`config.mk`:
```
export PLATFORM = ihp-sg13g2
export DESIGN_NAME = pipeline_ctrl_flat
export DESIGN_NICKNAME = d
export VERILOG_FILES = /design/src/rtl/stages_definition_pkg.sv /design/src/rtl/pipeline_ctrl_if.sv /design/src/rtl/pipeline_ctrl_sat_counter.sv /design/src/rtl/pipeline_ctrl.sv /design/src/flat_wrapper.sv
export SDC_FILE = /design/constraint.sdc
export NUM_CORES = 1
export LEC_CHECK = 0
export BUFFER_PORTS_ARGS = -buffer_cell sg13g2_buf_2
export CAP_MARGIN = 20
export CORE_MARGIN = 20
export CORE_UTILIZATION = 35
export CTS_CLUSTER_SIZE = 7
export DETAILED_ROUTE_END_ITERATION = 8
export HOLD_SLACK_MARGIN = 0.1
export MAX_ROUTING_LAYER = Metal4
export SLEW_MARGIN = 10
export SYNTH_ARGS = -nofsm -noshare
export SYNTH_HDL_FRONTEND = slang
export SYNTH_SLANG_ARGS = --single-unit
```
`constraint.sdc`:
```
create_clock -name clk -period 1.9 [get_ports clk]
set_clock_uncertainty 0.15 [all_clocks]
set_input_delay 0.095 -clock clk [delete_from_list [all_inputs] [get_ports clk]]
set_output_delay 0.095 -clock clk [all_outputs]
set_load 0.05 [all_outputs]
```
`src/rtl/stages_definition_pkg.sv`:
```
// ---------------------------------------------------------------------------
// stages_definition_pkg
// Shared types and constants for the pipeline hazard/stall controller.
//   ctrl_state_e    : controller state encoding (RUN / MEMWAIT / ERROR);
//                     encoding 2'd3 is never produced and is decoded as RUN.
//   DEFAULT_TIMEOUT : default number of memory-wait cycles before the
//                     controller gives up and enters ERROR.
// ---------------------------------------------------------------------------
package stages_definition_pkg;

  typedef enum logic [1:0] {
    RUN     = 2'd0,
    MEMWAIT = 2'd1,
    ERROR   = 2'd2
  } ctrl_state_e;

  localparam int DEFAULT_TIMEOUT = 255;

endpackage

```
`src/rtl/pipeline_ctrl_if.sv`:
```
// ---------------------------------------------------------------------------
// pipeline_ctrl_if
// Bundle of the hazard-controller signals between the datapath and the
// controller.
//   Datapath -> controller : branchTaken, memToRegE, rdE, rs1D, rs2D,
//                            useRs1D, useRs2D, memReqM, memAckM
//   Controller -> datapath : stallF/D/E/M, flushF/D/E, ctrlState,
//                            stallCount, memTimeout
//   master : the datapath side (drives requests, receives stalls/flushes)
//   slave  : the controller side (pipeline_ctrl)
// ---------------------------------------------------------------------------
interface pipeline_ctrl_if #(
  parameter int REG_W = 4,
  parameter int CNT_W = 16
);

  logic             branchTaken;
  logic             memToRegE;
  logic [REG_W-1:0] rdE;
  logic [REG_W-1:0] rs1D;
  logic [REG_W-1:0] rs2D;
  logic             useRs1D;
  logic             useRs2D;
  logic             memReqM;
  logic             memAckM;

  logic             stallF;
  logic             stallD;
  logic             stallE;
  logic             stallM;
  logic             flushF;
  logic             flushD;
  logic             flushE;
  logic [1:0]       ctrlState;
  logic [CNT_W-1:0] stallCount;
  logic             memTimeout;

  modport master (
    output branchTaken, memToRegE, rdE, rs1D, rs2D, useRs1D, useRs2D,
           memReqM, memAckM,
    input  stallF, stallD, stallE, stallM, flushF, flushD, flushE,
           ctrlState, stallCount, memTimeout
  );

  modport slave (
    input  branchTaken, memToRegE, rdE, rs1D, rs2D, useRs1D, useRs2D,
           memReqM, memAckM,
    output stallF, stallD, stallE, stallM, flushF, flushD, flushE,
           ctrlState, stallCount, memTimeout
  );

endinterface

```
`src/rtl/pipeline_ctrl_sat_counter.sv`:
```
// ---------------------------------------------------------------------------
// sat_counter
// Up-counter that sticks at its all-ones value instead of wrapping.
//   clk   : clock, rising edge
//   rst   : asynchronous active-low reset, clears the count
//   clr   : synchronous clear, wins over inc
//   inc   : add one this cycle (ignored once saturated)
//   count : current value
// ---------------------------------------------------------------------------
module sat_counter #(
  parameter int WIDTH = 8
) (
  input  logic             clk,
  input  logic             rst,
  input  logic             clr,
  input  logic             inc,
  output logic [WIDTH-1:0] count
);

  localparam logic [WIDTH-1:0] CNT_MAX = {WIDTH{1'b1}};

  logic [WIDTH-1:0] count_q;
  logic [WIDTH-1:0] count_d;

  // Next count: clear, saturating increment, or hold.
  always_comb begin
    count_d = count_q;
    if (clr) begin
      count_d = {WIDTH{1'b0}};
    end else if (inc && (count_q != CNT_MAX)) begin
      count_d = count_q + WIDTH'(1);
    end else begin
      count_d = count_q;
    end
  end

  // Count register.
  always_ff @(posedge clk or negedge rst) begin
    if (!rst) begin
      count_q <= {WIDTH{1'b0}};
    end else begin
      count_q <= count_d;
    end
  end

  assign count = count_q;

endmodule

```
`src/rtl/pipeline_ctrl.sv`:
```
// ---------------------------------------------------------------------------
// pipeline_ctrl
// Hazard and stall controller for a five-stage pipeline: load-use bubble
// insertion, branch flush, multi-cycle memory wait with a timeout watchdog,
// and a saturating count of stalled cycles.
//   clk : clock, rising edge
//   rst : asynchronous active-low reset
//   bus : pipeline_ctrl_if.slave -- hazard inputs in, stall/flush/debug out
// Stalls and flushes are combinational (Mealy) so a hazard is handled in
// the very cycle it is detected; all are forced low while rst is asserted.
// ---------------------------------------------------------------------------
module pipeline_ctrl
  import stages_definition_pkg::*;
#(
  parameter int REG_W   = 4,
  parameter int CNT_W   = 16,
  parameter int TIMEOUT = DEFAULT_TIMEOUT
) (
  input logic            clk,
  input logic            rst,
  pipeline_ctrl_if.slave bus
);

  localparam int                WAIT_W    = $clog2(TIMEOUT + 1);
  // Wait count seen in the last MEMWAIT cycle before the watchdog fires.
  localparam logic [WAIT_W-1:0] WAIT_LAST = WAIT_W'(TIMEOUT - 1);
  localparam logic [REG_W-1:0]  REG_ZERO  = {REG_W{1'b0}};

  ctrl_state_e       state_q;
  ctrl_state_e       state_d;
  logic [WAIT_W-1:0] wait_cnt_s;
  logic              wait_clr_s;
  logic              wait_inc_s;
  logic              in_run_s;
  logic              load_use_s;
  logic              mem_stall_s;
  logic              stall_f_s;
  logic              stall_d_s;
  logic              stall_e_s;
  logic              stall_m_s;
  logic              flush_f_s;
  logic              flush_d_s;
  logic              flush_e_s;
  logic              stall_any_s;
  logic [CNT_W-1:0]  stall_cnt_s;

  // Unused encoding 2'd3 behaves exactly like RUN.
  assign in_run_s = (state_q != MEMWAIT) && (state_q != ERROR);

  // Register zero is hard-wired, so a load into it never creates a hazard.
  assign load_use_s = bus.memToRegE && (bus.rdE != REG_ZERO) &&
                      ((bus.useRs1D && (bus.rs1D == bus.rdE)) ||
                       (bus.useRs2D && (bus.rs2D == bus.rdE)));

  assign mem_stall_s = (in_run_s && bus.memReqM && !bus.memAckM) ||
                       ((state_q == MEMWAIT) && !bus.memAckM);

  // Next state plus wait-counter control.
  always_comb begin
    state_d    = state_q;
    wait_clr_s = 1'b0;
    wait_inc_s = 1'b0;
    case (state_q)
      MEMWAIT: begin
        // New requests are ignored here; only the ack or the watchdog matter.
        if (bus.memAckM) begin
          state_d = RUN;
        end else if (wait_cnt_s == WAIT_LAST) begin
          state_d    = ERROR;
          wait_inc_s = 1'b1;
        end else begin
          state_d    = MEMWAIT;
          wait_inc_s = 1'b1;
        end
      end
      ERROR: begin
        state_d = ERROR;
      end
      default: begin
        // RUN, and the unused encoding recovering into RUN.
        if (bus.memReqM && !bus.memAckM) begin
          state_d    = MEMWAIT;
          wait_clr_s = 1'b1;
        end else begin
          state_d = RUN;
        end
      end
    endcase
  end

  // Controller state register.
  always_ff @(posedge clk or negedge rst) begin
    if (!rst) begin
      state_q <= RUN;
    end else begin
      state_q <= state_d;
    end
  end

  // Stall/flush priority: reset, ERROR, memory stall, branch, load-use.
  always_comb begin
    stall_f_s = 1'b0;
    stall_d_s = 1'b0;
    stall_e_s = 1'b0;
    stall_m_s = 1'b0;
    flush_f_s = 1'b0;
    flush_d_s = 1'b0;
    flush_e_s = 1'b0;
    if (!rst) begin
      stall_f_s = 1'b0;
    end else if ((state_q == ERROR) || mem_stall_s) begin
      stall_f_s = 1'b1;
      stall_d_s = 1'b1;
      stall_e_s = 1'b1;
      stall_m_s = 1'b1;
    end else if (bus.branchTaken) begin
      // Decode is discarded, so any load-use bubble there is moot.
      flush_f_s = 1'b1;
      flush_d_s = 1'b1;
    end else if (load_use_s) begin
      // Hold Fetch/Decode and let a bubble into Execute.
      stall_f_s = 1'b1;
      stall_d_s = 1'b1;
      flush_e_s = 1'b1;
    end else begin
      stall_f_s = 1'b0;
    end
  end

  assign stall_any_s = stall_f_s | stall_d_s | stall_e_s | stall_m_s;

  sat_counter #(
    .WIDTH (WAIT_W)
  ) u_wait_cnt (
    .clk   (clk),
    .rst   (rst),
    .clr   (wait_clr_s),
    .inc   (wait_inc_s),
    .count (wait_cnt_s)
  );

  sat_counter #(
    .WIDTH (CNT_W)
  ) u_stall_cnt (
    .clk   (clk),
    .rst   (rst),
    .clr   (1'b0),
    .inc   (stall_any_s),
    .count (stall_cnt_s)
  );

  assign bus.stallF     = stall_f_s;
  assign bus.stallD     = stall_d_s;
  assign bus.stallE     = stall_e_s;
  assign bus.stallM     = stall_m_s;
  assign bus.flushF     = flush_f_s;
  assign bus.flushD     = flush_d_s;
  assign bus.flushE     = flush_e_s;
  assign bus.ctrlState  = state_q;
  assign bus.stallCount = stall_cnt_s;
  assign bus.memTimeout = (state_q == ERROR);

endmodule

```
`src/flat_wrapper.sv`:
```
// flat-port wrapper written by rule: the top's interface ports become plain ports
module pipeline_ctrl_flat import stages_definition_pkg::*;
#(
  parameter int REG_W   = 4,
  parameter int CNT_W   = 16,
  parameter int TIMEOUT = DEFAULT_TIMEOUT
)
  (clk, rst, bus_branchTaken, bus_memToRegE, bus_rdE, bus_rs1D, bus_rs2D, bus_useRs1D, bus_useRs2D, bus_memReqM, bus_memAckM, bus_stallF, bus_stallD, bus_stallE, bus_stallM, bus_flushF, bus_flushD, bus_flushE, bus_ctrlState, bus_stallCount, bus_memTimeout);
  pipeline_ctrl_if #(.REG_W(REG_W), .CNT_W(CNT_W)) bus_i ();
  input logic clk;
  input logic rst;
  input wire logic [$bits(bus_i.branchTaken)-1:0] bus_branchTaken;
  input wire logic [$bits(bus_i.memToRegE)-1:0] bus_memToRegE;
  input wire logic [$bits(bus_i.rdE)-1:0] bus_rdE;
  input wire logic [$bits(bus_i.rs1D)-1:0] bus_rs1D;
  input wire logic [$bits(bus_i.rs2D)-1:0] bus_rs2D;
  input wire logic [$bits(bus_i.useRs1D)-1:0] bus_useRs1D;
  input wire logic [$bits(bus_i.useRs2D)-1:0] bus_useRs2D;
  input wire logic [$bits(bus_i.memReqM)-1:0] bus_memReqM;
  input wire logic [$bits(bus_i.memAckM)-1:0] bus_memAckM;
  output wire logic [$bits(bus_i.stallF)-1:0] bus_stallF;
  output wire logic [$bits(bus_i.stallD)-1:0] bus_stallD;
  output wire logic [$bits(bus_i.stallE)-1:0] bus_stallE;
  output wire logic [$bits(bus_i.stallM)-1:0] bus_stallM;
  output wire logic [$bits(bus_i.flushF)-1:0] bus_flushF;
  output wire logic [$bits(bus_i.flushD)-1:0] bus_flushD;
  output wire logic [$bits(bus_i.flushE)-1:0] bus_flushE;
  output wire logic [$bits(bus_i.ctrlState)-1:0] bus_ctrlState;
  output wire logic [$bits(bus_i.stallCount)-1:0] bus_stallCount;
  output wire logic [$bits(bus_i.memTimeout)-1:0] bus_memTimeout;
  assign bus_i.branchTaken = bus_branchTaken;
  assign bus_i.memToRegE = bus_memToRegE;
  assign bus_i.rdE = bus_rdE;
  assign bus_i.rs1D = bus_rs1D;
  assign bus_i.rs2D = bus_rs2D;
  assign bus_i.useRs1D = bus_useRs1D;
  assign bus_i.useRs2D = bus_useRs2D;
  assign bus_i.memReqM = bus_memReqM;
  assign bus_i.memAckM = bus_memAckM;
  assign bus_stallF = bus_i.stallF;
  assign bus_stallD = bus_i.stallD;
  assign bus_stallE = bus_i.stallE;
  assign bus_stallM = bus_i.stallM;
  assign bus_flushF = bus_i.flushF;
  assign bus_flushD = bus_i.flushD;
  assign bus_flushE = bus_i.flushE;
  assign bus_ctrlState = bus_i.ctrlState;
  assign bus_stallCount = bus_i.stallCount;
  assign bus_memTimeout = bus_i.memTimeout;
  pipeline_ctrl #(.REG_W(REG_W), .CNT_W(CNT_W), .TIMEOUT(TIMEOUT)) u_core (.clk(clk), .rst(rst), .bus(bus_i));
endmodule
```
* Yosys cells after proc, flatten, opt, wreduce, memory -nomap -nowiden
Cells that the tools add are included.
Storage, ports and cells: register bits 26, bits in latches 0, memory bits (writable) 0, bits in read-only memories 0, input port bits 20, output and inout port bits 26, logic and storage cells 55, memories 0
Operators by class: add/subtract/negate cells 2, multiply operators 0, div/mod/pow operators 0, $lt $le $gt $ge 0, equality and inequality tests 9, shifts and indexed selects 0, mux-type cells 21, bitwise logic cells 2, reduce and logical (&&, ||, !) cells 18
Operators with widths (count):
- $add A16 B1 Y16 const B | 1
- $mux W1 | 16
- $mux W8 | 2
- $ne A16 B16 Y1 const B | 1
- $logic_and A1 B1 Y1 | 11
- $add A8 B1 Y8 const B | 1
- $eq A4 B4 Y1 | 2
- $eq A8 B8 Y1 const B | 1
- $ne A8 B8 Y1 const B | 1
- $mux W2 | 2
- $pmux W2 S2 | 1
- $reduce_bool A4 Y1 | 1
- $logic_or A1 B1 Y1 | 3
- $eq A2 B1 Y1 const B | 1
- $eq A2 B2 Y1 const B | 1
- $ne A2 B1 Y1 const B | 1
- $ne A2 B2 Y1 const B | 1
- $or A1 B1 Y1 | 2
- $reduce_bool A2 Y1 | 1
- $reduce_or A2 Y1 | 1
- $logic_not A1 Y1 | 1

* Longest topological paths before layout
Gate-level depths: netlist (run 1).
depth after elaboration 11, mapped depth 8, mapped depth without buffers 7

* Cells and area by module
A second synthesis (run 1) with hierarchy kept.
Unflattened totals: cell total of the unflattened synthesis 176, area, all modules 2701.6 um^2
Modules (own cells, without submodules):
- sat_counter at u_core.u_stall_cnt | times used 1, cells each 89, area each 1466.0 um^2, seq. area each 783.8 um^2
- sat_counter at u_core.u_wait_cnt | times used 1, cells each 43, area each 720.3 um^2, seq. area each 391.9 um^2
- pipeline_ctrl | times used 1, cells each 44, area each 515.3 um^2, seq. area each 98.0 um^2

* Worst setup path after synthesis (run 1)
OpenSTA, ideal clock, no wires.
path kind register to register, start point register u_core.state_q[1] (netlist: u_core.bus.ctrlState[1]), end point register u_core.u_stall_cnt.count_q[1] (netlist: u_core.u_stall_cnt.count[1]), setup time 130 ps, data arrival time 1556 ps, required time 1620 ps, setup slack 64 ps, cell stages (with the launch flop) 8, path buffers 1, period minus slack after synthesis 1836 ps, cell sequence dfrbpq_1 > nor2b_1 > o21ai_1 > and2_1 > inv_2 > buf_4 > nand3_1 > xnor2_1
On the way: elaborated cells on any way between the ends 17, those cells by class eq/ne (4); mux (4); bitwise (2); reduce/logical (7)
RTL lines:
- start: declaration | RTL line pipeline_ctrl.sv:29 | ctrl_state_e state_q;
- start signal: assignment | RTL line pipeline_ctrl.sv:96 | state_q <= state_d;
- $eq A2 B2 Y1
- net bus_memTimeout | RTL line flat_wrapper.sv:30 | output wire logic [$bits(bus_i.memTimeout)-1:0] bus_memTimeout;
- $logic_or A1 B1 Y1 | RTL line pipeline_ctrl.sv:111 | end else if ((state_q == ERROR) || mem_stall_s) begin
- $mux W1 | RTL line pipeline_ctrl.sv:111
- $mux W1 | RTL line pipeline_ctrl.sv:109 | if (!rst) begin
- net bus_stallD | RTL line flat_wrapper.sv:22 | output wire logic [$bits(bus_i.stallD)-1:0] bus_stallD;
- $or A1 B1 Y1 (2 in series) | RTL line pipeline_ctrl.sv:130 | assign stall_any_s = stall_f_s | stall_d_s | stall_e_s | stall_m_s;
- $logic_and A1 B1 Y1 | RTL line pipeline_ctrl_sat_counter.sv:30 | end else if (inc && (count_q != CNT_MAX)) begin
- end signal: assignment | RTL line pipeline_ctrl_sat_counter.sv:40 | count_q <= {WIDTH{1'b0}};
- end signal: assignment | RTL line pipeline_ctrl_sat_counter.sv:42 | count_q <= count_d;
- end: declaration | RTL line pipeline_ctrl_sat_counter.sv:22 | logic [WIDTH-1:0] count_q;
The timed path passes the listed nets, and every way through them passes these cells. A chain may end at the register's enable or synchronous reset.

* Worst setup path in the final report (run 1)
start point input rst, end point output bus_stallD
On the way: cells in the longest elaborated chain, start to end 1
RTL lines:
- start: declaration | RTL line flat_wrapper.sv:11 | input logic rst;
- $mux W1 | RTL line pipeline_ctrl.sv:109
- end: declaration | RTL line flat_wrapper.sv:22
No other way between the ends.

==> out/summary.md, run 1 <==
Setup violations remaining at the end of the flow were counted as 0. In the global route stage, overall resource usage came out at 6.14%. The library cell contributing the largest single delay on the critical path was sg13g2_dlygate4sd3_1. The portion of the post-synthesis area used by sequential elements came out at 50.3%.

Dividing the synthesized area by the synthesized cell count gives 16.8 um^2. Walking the worst path, the cells encountered are dlygate4sd3_1, buf_2, nand3b_1, nor4_1, a22oi_1, and2_1, inv_2, buf_2, buf_4. Counting every sink on the clock net gives 26.

Count of mapped cells out of synthesis: 151. Of the cells placed in the final design, the portion with a size suffix greater than 1 is 27.1%. On the worst path, the slowest cell contributes a delay of 0.34 ns.

In this run the clock root is driven by a sg13g2_buf_4. For the maximum ir drop on the vdd rail, the log shows 3.81 mV. The logs give 227 for the final-stage net count and 46 for the boundary pin count. The count of state elements after synthesis was 26; the clock period minus worst slack was 1.75 ns. By area the synthesized netlist is led by sg13g2_dfrbpq_1, sg13g2_xor2_1, sg13g2_nand3_1. The detailed router placed 1,132 vias in this run. The run finished with clean final reports.

For the pin with the worst max-slew slack, the measured transition is 0.331 ns. The number of pins exceeding their max-slew limit in the final report came out at 0. The final critical path takes up 92.2% of the cycle. The tools report the hold violation total from the final report as 0. The width of the die came out at 125 um. TritonCTS built the clock tree. After clock tree synthesis, the clock-pin slew on the worst setup and hold paths is 0.05 ns. The tools report the max-capacitance violation count as 0. In this run the biggest area consumer among cell types represents 50.3% of the synthesized area. The vertical die dimension is 125 um, and the leakage power is 240 nW. The power per standard cell area is 439 nW/um^2, and the final design utilization is 45.7%. The routed wire length per instance was 23.8 um; the number of remaining DRC errors was 0. After detailed routing, the number of vias per cell comes to 5.47. STA classifies the critical path startpoint as an input pin. The insertion delay of the later-clocked pin in the worst-skew pair was 0.20 ns.

In this run the worst hold path is classified as in -> reg. The first routing iteration left 45 violations. For the estimated wirelength of the detail-placed design, the log shows 4.02 mm.

The wire length of the first global-routing pass was 7.89 mm. The biggest area contributor in the post-synthesis netlist is sg13g2_dfrbpq_1. In this run the tightest slew margin relative to its limit is 86.8%.

The setup path with the least slack is of type in -> out. The area growth from synthesis to layout is 20.8%. The detail route stage leaves a number of antenna-violating nets equal to 0. The number of antenna diodes in the final layout is 0. The design received a total of 0 well taps at floorplan. The longest clock path from root to sink contains 2 buffers. Synthesis produced a netlist with a net count of 171. The tools report the number of antenna violations at the first check in global routing as 0. The tools report the summed negative setup slack over all endpoints as 0 ns.

The combined area of all synthesized cells was 2530 um^2. Setup repair after global routing left no endpoint under its margin. STA classifies the critical path endpoint as an output pin. The H-tree level count was 2; the residual overflow from global routing was 0.

In this design, the critical path's most frequently occurring cell is sg13g2_buf_2. The number of max-fanout violations in the final report came out at 0. The number of optimization iterations in the first detailed-route pass is 4. The logs give 29 for the count of different cell masters after synthesis and 412 for the layout filler cell count. Clock tree synthesis inserted a total of 5 buffers. Summed over all layers, the routed wires come to 4.93 mm.

The tools report the Yosys warning count as 1. Once the floorplan was initialized, standard cells occupied 37.8% of the core. The timing-limited maximum frequency came out at 0.571 GHz. The arrival time of the worst setup path is 1.51 ns, and the floorplan die area is 15,700 um^2.

For the number of global-route vias before repair, the log shows 1,200. Buffers placed on the I/O ports in this run total 45. Of all nets on the critical path, the largest fanout is 8. The tools report the row count as 21. Routability-driven placement finished with a final weighted congestion of 0.613. The largest net degree at the start of global routing is 9. Data on the critical path is required at its endpoint by 1.65 ns. Core region area: 6710 um^2.
[stage by stage]
| step | hold slack, ns | total power, W | cells | area [um^2] | worst slack [ns] |
|---|---|---|---|---|---|
| after detailed placement | 0.131 | 0.00114 | 196 | 2920 | 0.351 |
| after floorplan | 0.0420 | 0.00104 | 151 | 2530 | 0.0639 |
| after global routing | 0.148 | 0.00140 | 207 | 3060 | 0.0516 |
| after global placement | 0.131 | 0.00113 | 196 | 2920 | 0.392 |
| after CTS | 0.120 | 0.00135 | 205 | 3040 | 0.0608 |
| final | 0.116 | 0.00134 | 207 | 3060 | 0.148 |
[cells in the final DEF, fill, tap and decap left out, types with 2 or more instances in the layout]
| cell type | netlist | layout |
|---|---|---|
| sg13g2_buf_1 | 4 | 7 |
| sg13g2_nor2_1 | 12 | 12 |
| sg13g2_nand4_1 | 7 | 7 |
| sg13g2_nand2_1 | 6 | 6 |
| sg13g2_dlygate4sd3_1 | 0 | 2 |
| sg13g2_inv_1 | 12 | 14 |
| sg13g2_nor4_1 | 4 | 4 |
| sg13g2_dfrbpq_1 | 26 | 26 |
| sg13g2_xnor2_1 | 7 | 7 |
| sg13g2_and3_1 | 2 | 2 |
| sg13g2_nand2b_1 | 4 | 4 |
| sg13g2_nor3_1 | 9 | 9 |
| sg13g2_nor2b_1 | 2 | 2 |
| sg13g2_and2_1 | 5 | 5 |
| sg13g2_xor2_1 | 14 | 14 |
| sg13g2_a21oi_1 | 8 | 8 |
| sg13g2_nand3_1 | 12 | 12 |
| sg13g2_buf_4 | 1 | 7 |
| sg13g2_buf_2 | 0 | 44 |
| sg13g2_a22oi_1 | 2 | 2 |
| sg13g2_o21ai_1 | 4 | 4 |
[critical path: cells and delay by family]
family	cells	cell delay, ns
AOI/OAI and AO/OA	1	0.14
buffers and inverters	5	0.82
and+or+nand+nor	3	0.44
[flip-flops by register name (all words and copies together) (netlist names)]
register,flops
u_core.bus.ctrlState,2
u_core.u_stall_cnt.count,16
u_core.u_wait_cnt.count,8
[per-layer routing]
layer,up-vias,global-route usage [%],wire length (um)
Metal3,2,6.51,1920
Metal4,0,0,1
Metal5,-,-,0
Metal1,647,-,-
Metal2,483,11.8,3000
[logic make-up (layout without fill, tap and decap cells)]
| logic type | after synthesis | in the layout | synth area share (%) |
|---|---|---|---|
| buffers and inverters | 19 | 75 | 5.51 |
| XOR/XNOR | 21 | 21 | 12.0 |
| AO/OA/AOI/OAI | 15 | 15 | 5.65 |
| AND/OR/NAND/NOR | 69 | 69 | 25.8 |
| multiplexers | 1 | 1 | 0.716 |
| flip-flops | 26 | 26 | 50.3 |
[synthesized netlist by cell type]
| master | count |
|---|---|
| sg13g2_nand3b_1 | 1 |
| sg13g2_a21o_1 | 1 |
| sg13g2_nand3_1 | 12 |
| sg13g2_a22oi_1 | 2 |
| sg13g2_mux2_1 | 1 |
| sg13g2_and3_2 | 1 |
| sg13g2_and2_1 | 5 |
| sg13g2_o21ai_1 | 4 |
| sg13g2_inv_1 | 12 |
| sg13g2_nand2_1 | 6 |
| sg13g2_nor4_2 | 1 |
| sg13g2_and3_1 | 2 |
| sg13g2_nor4_1 | 4 |
| sg13g2_buf_8 | 1 |
| sg13g2_nand2b_1 | 4 |
| sg13g2_dfrbpq_1 | 26 |
| sg13g2_a21oi_1 | 8 |
| sg13g2_nand4_1 | 7 |
| sg13g2_nor2_1 | 12 |
| sg13g2_buf_4 | 1 |
| sg13g2_and2_2 | 1 |
| sg13g2_buf_1 | 4 |
| sg13g2_and4_1 | 1 |
| sg13g2_xnor2_1 | 7 |
| sg13g2_and4_2 | 1 |
| sg13g2_nor3_1 | 9 |
| sg13g2_xor2_1 | 14 |
| sg13g2_inv_2 | 1 |
| sg13g2_nor2b_1 | 2 |
[power breakdown]
part	total [W]	internal [W]	switching, W
clock network	0.000217	0.000101	0.000116
logic	0.000261	0.0000910	0.000170
registers	0.000866	0.000821	0.0000450
[layout make-up]
class | count | area, um^2 | area share, %
sequential | 26 | 1270 | 41.6
clock inverter | 2 | 10.9 | 0.355
timing repair buffer | 55 | 512 | 16.7
clock buffer | 5 | 72.6 | 2.37
inverter | 13 | 72.6 | 2.37
multi-input combinational | 106 | 1120 | 36.6
[path summary, 6_finish.rpt]
kind | from | to | slack (ns) | depth (start not counted)
setup reg to reg | u_core.bus.ctrlState[0] | u_core.u_stall_cnt.count[3] | 0.38 | 8
hold reg to reg | u_core.u_stall_cnt.count[10] | u_core.u_stall_cnt.count[10] | 0.14 | 1
max in group asynchronous | rst | u_core.u_stall_cnt.count[4] | 0.70 | 4
min in group asynchronous | rst | u_core.bus.ctrlState[1] | 0.35 | 2
hold / removal | bus_memReqM | u_core.u_wait_cnt.count[7] | 0.12 | 5
setup / recovery | rst | bus_stallD | 0.15 | 9
[what timing repair did]
item,4_1_cts,5_1_grt
hold buffers,2,0
hold endpoints to repair,10,0
setup endpoints to repair,0,2
setup buffers,0,2
resized for setup,0,3
No activity file was read; power rests on OpenSTA's default activity.
==> inputs of run 2 (changes only) <==
--- a/config.mk
+++ b/config.mk
@@ -7,2 +7,3 @@
 export LEC_CHECK = 0
+export ABC_AREA = 1
 export BUFFER_PORTS_ARGS = -buffer_cell sg13g2_buf_2
==> constraint.sdc (replaced) <==
create_clock -name clk -period 1.9 [get_ports clk]
set_clock_uncertainty 0.15 [all_clocks]
set_input_delay 0 -clock clk [delete_from_list [all_inputs] [get_ports clk]]
set_output_delay 0 -clock clk [all_outputs]
set_load 0.05 [all_outputs]
==> run 2 against run 1 <==
Count of clock-buffer cells in the layout up 1. Clock power up 3%. Flip-flop and latch count unchanged. Hold slack better by 0.015 ns. Sequential power down 4.8%. Non-clock buffer count up 12. Via count up 23%. Routed wire length up 9.2%. Die area up 7.8%. Utilization down 1.2 points. Maximum frequency up 2.4%.
==> out/summary.md, run 2 <==
The layout filler cell count was 496 (was 412); the instance count along the most critical hold path was 4 (was 5). The logs give 16,900 um^2 (was 15,700 um^2) for the floorplan die area and 0.584 GHz (was 0.571 GHz) for the timing-limited maximum frequency. The logs give 9 (unchanged) for the largest net degree at the start of global routing and 1 (unchanged) for the Yosys warning count. The initial core utilization came out at 36.4% (was 37.8%).

The largest area contributor in the synthesized netlist is sg13g2_dfrbpq_1 (unchanged). The critical path start-end classification was reg -> out (was in -> out). The number of remaining DRC errors came out at 0 (unchanged). Area of all sequential standard cells: 1280 um^2 (was 1270 um^2).

The ratio of routed vias to standard cells is 5.09 (was 5.47), and the area share of the leading cell type in the synthesized netlist is 45.0% (was 50.3%). The row count is 23 (was 21). The tools report the last weighted congestion value of the routability-driven placer as 0.637 (was 0.613). The number of optimization iterations in the first detailed-route pass is 4 (unchanged), and the estimated wirelength of the detail-placed design is 4.42 mm (was 4.02 mm). Number of flip-flops in the largest register: 16 (unchanged). Setup repair after global routing left no endpoint under its margin. The arrival time of the worst setup path came out at 1.56 ns (was 1.51 ns).

Final-stage net count: 292 (was 227). The logs give 0.20 ns (about the same) for the insertion delay of the later-clocked pin in the worst-skew pair and 47 um (was 1 um) for the wire length on Metal4. The count of state elements after synthesis came out at 26 (unchanged). The kind of end point of the critical path was an output pin (unchanged).

The primary flip-flop cell chosen by synthesis mapping is sg13g2_dfrbpq_1 (unchanged). The portion of the post-synthesis area used by sequential elements is 45.0% (was 50.3%). The area overhead of the layout relative to synthesis is 22.0% (was 20.8%), and the routed wire length per instance is 19.7 um (was 23.8 um).

Maximum net fanout on the critical path: 8 (unchanged). The power per standard cell area was 373 nW/um^2 (was 439 nW/um^2); the initial detailed-routing violation count was 37 (was 45). The average cell area after synthesis works out to 13.7 um^2 (was 16.8 um^2).

Actual slew at the worst max-slew pin: 0.221 ns (was 0.331 ns). Commonest non-fill, non-tap cells in the layout: sg13g2_buf_2, sg13g2_nand2_1, sg13g2_inv_1, sg13g2_dfrbpq_1 (was sg13g2_buf_2, sg13g2_dfrbpq_1, sg13g2_inv_1, sg13g2_xor2_1). The total placed instance area came out at 3270 um^2 (was 2920 um^2). The number of nets produced by synthesis is 227 (was 171).

The overall global routing resource usage was 6.22% (was 6.14%). The logs give 46 (unchanged) for the boundary pin count and 0 (unchanged) for the number of antenna violations at the first check in global routing. The logs give 207 (was 151) for the count of mapped cells out of synthesis and 2 (unchanged) for the H-tree level count. The total detailed-routing wirelength is 5.38 mm (was 4.93 mm), and the residual overflow from global routing is 0 (unchanged). Finished layout cell area: 3450 um^2 (was 3060 um^2). The most common library cell in the layout ignoring fill and taps was sg13g2_buf_2 (unchanged). The count of different cell masters after synthesis is 24 (was 29), and the minimum setup slack among reg-to-reg paths is 0.23 ns (was 0.38 ns). The clock root buffer was sg13g2_buf_4 (unchanged). The startpoint of the most critical register-to-register path is u_core.u_stall_cnt.count[0] (was u_core.bus.ctrlState[0]).

The core region area is 7760 um^2 (was 6710 um^2). The total of endpoints with negative setup slack in the final report is 0 (unchanged), and the number of max-fanout violations in the final report is 0 (unchanged). The run gives 0 (unchanged) as the antenna violation net count after detailed routing. The wire length of the first global-routing pass is 8.58 mm (was 7.89 mm).

The tools report the worst relative slew slack as 91.2% (was 86.8%). Leading post-synthesis cells by cell area: sg13g2_dfrbpq_1, sg13g2_nand2_1, sg13g2_inv_1 (was sg13g2_dfrbpq_1, sg13g2_xor2_1, sg13g2_nand3_1). The run gives 2830 um^2 (was 2530 um^2) as the combined area of all synthesized cells. The flow ran to the end, and the final reports show no timing, DRC or antenna violations. The total via count after detailed routing came out at 1,389 (was 1,132). For the number of clock buffers inserted by TritonCTS, the log shows 5 (unchanged). The tools report the sink of the worst hold path as bus_flushD (was u_core.u_wait_cnt.count[7]). The max-capacitance violation count is 0 (unchanged). The summed negative setup slack over all endpoints is 0 ns (unchanged). The CTS clock-pin slew for the worst setup and hold paths was 0.05 ns (about the same). TritonCTS built the clock tree.

The vertical die dimension is 130 um (was 125 um). The leading cell type by number of instances after synthesis was sg13g2_nand2_1 (was sg13g2_dfrbpq_1). The run gives 281 nW (was 240 nW) as the leakage power. Commonest cells in the synthesized netlist: sg13g2_nand2_1, sg13g2_inv_1, sg13g2_dfrbpq_1 (was sg13g2_dfrbpq_1, sg13g2_xor2_1, sg13g2_inv_1, sg13g2_nand3_1, sg13g2_nor2_1). For the number of global-route vias before repair, the log shows 1,474 (was 1,200). The width of the die was 130 um (was 125 um); the Metal3 routed wirelength was 2.29 mm (was 1.92 mm). The share of post-route cells with drive strength above 1 was 24.5% (was 27.1%). The tools report the endpoint of the worst register-to-register path as u_core.u_stall_cnt.count[7] (was u_core.u_stall_cnt.count[3]). For the number of pins exceeding their max-slew limit in the final report, the log shows 0 (unchanged).

The Metal2 wire length is 3.04 mm (was 3.00 mm). The kind of start point of the critical path is a register (was an input pin). The path category of the worst min-delay check was in -> out (was in -> reg). The hold violation total from the final report was 0 (unchanged); the number of tap cells added at floorplan was 0 (unchanged). Number of antenna cells inserted: 0 (unchanged). Source of the worst hold timing path: bus_branchTaken (was bus_memReqM).

Clock period minus worst slack: 1.71 ns (was 1.75 ns). Fraction of the cycle the final worst path needs: 90.0% (was 92.2%). The required time at the endpoint of the critical path is 1.75 ns (was 1.65 ns). The run gives 26 (unchanged) as the number of sinks driven by the clock tree.

The count of cells along the worst register-to-register path came out at 11 (was 8). For the area occupied by multi-input gates, the log shows 1300 um^2 (was 1120 um^2). The maximum ir drop on the vdd rail came out at 5.44 mV (was 3.81 mV). The count of input and output buffers is 45 (unchanged).

The run gives 2 (unchanged) as the deepest clock path buffer count.
run 2: cell count changes in the layout (fill, tap and decap cells not counted), moves of 6 or more:
cell	change
sg13g2_dfrbpq_2	+6
sg13g2_buf_1	+12
sg13g2_o21ai_1	+7
sg13g2_inv_1	+20
sg13g2_xor2_1	-11
sg13g2_nand3_1	+7
sg13g2_dfrbpq_1	-6
sg13g2_nand2_1	+30
sg13g2_nor2b_1	+8
run 2: cell type report:
cell class | count | share of cell area [%]
multi-input cells | 140 | 37.8
flip-flops and latches | 26 | 37.2
repair buffers | 67 | 17.3
inverters | 32 | 5.05
clock buffers | 6 | 2.31
clock inverters | 2 | 0.315
run 2: logic make-up after synthesis:
family                    count (synthesis)  share of synthesized area (%)
buffers and inverters                    41                           9.62
DFF                                      26                           45.0
and+or+nand+nor                         106                           32.3
AOI/OAI and AO/OA                        24                           7.95
xor gates and xnor gates                 10                           5.13
run 2: critical path, cell delays in order, from the launching register on:
cell	delay, ns
sg13g2_dfrbpq_2	0.20
sg13g2_inv_1	0.05
sg13g2_nor2_2	0.05
sg13g2_inv_1	0.04
sg13g2_and3_1	0.23
sg13g2_nor3_2	0.08
sg13g2_nor2_2	0.09
sg13g2_nand2b_1	0.12
sg13g2_buf_1	0.13
sg13g2_buf_1	0.17
sg13g2_buf_2	0.19
run 2: worst max-delay path by stage:
| stage | startpoint | slack [ns] | endpoint | cells past startpoint |
|---|---|---|---|---|
| CTS | u_core.u_stall_cnt.count[1] | 0.09 | u_core.u_stall_cnt.count[7] | 11 |
| global route | u_core.u_stall_cnt.count[1] | 0.02 | u_core.u_stall_cnt.count[7] | 11 |
| global placement | u_core.u_stall_cnt.count[0] | 0.19 | u_core.u_stall_cnt.count[1] | 11 |
| finish | u_core.bus.ctrlState[1] | 0.19 | bus_stallD | 10 |
| detailed placement | u_core.u_stall_cnt.count[1] | 0.12 | u_core.u_stall_cnt.count[7] | 11 |
| floorplan | u_core.bus.ctrlState[1] | 0.005 | u_core.u_stall_cnt.count[9] | 12 |
run 2: per-stage QoR:
stage                     setup slack, ns  hold slack, ns  power [W]  cells  utilization (%)
final                               0.189           0.131    0.00129    273             44.5
after floorplan                   0.00485         -0.0530   0.000994    207                -
after global routing               0.0242           0.148    0.00134    273             44.5
after global placement              0.192          0.0581    0.00107    258             42.2
after CTS                          0.0869           0.134    0.00130    269             44.0
after detailed placement            0.117          0.0622    0.00107    258             42.2
run 2: repair_timing:
action	4_1_cts	5_1_grt
setup endpoints to repair	0	8
setup buffers	0	4
endpoints found under the hold margin	11	0
resized for setup	0	2
hold buffers	3	0
run 2: where the power goes:
| part | total [W] | switching [W] | internal, W |
|---|---|---|---|
| registers | 0.000824 | 0.0000343 | 0.000789 |
| logic | 0.000242 | 0.000154 | 0.0000878 |
| clock network | 0.000223 | 0.000117 | 0.000106 |
| total | 0.00129 | 0.000305 | 0.000983 |
run 2: per-layer routing:
layer | GRT usage (%) | up-vias | share of wire (%)
Metal1 | - | 809 | -
Metal2 | 11.3 | 571 | 57
Metal3 | 7.08 | 9 | 43
Metal4 | 0 | 0 | 0.87
Metal5 | - | - | 0
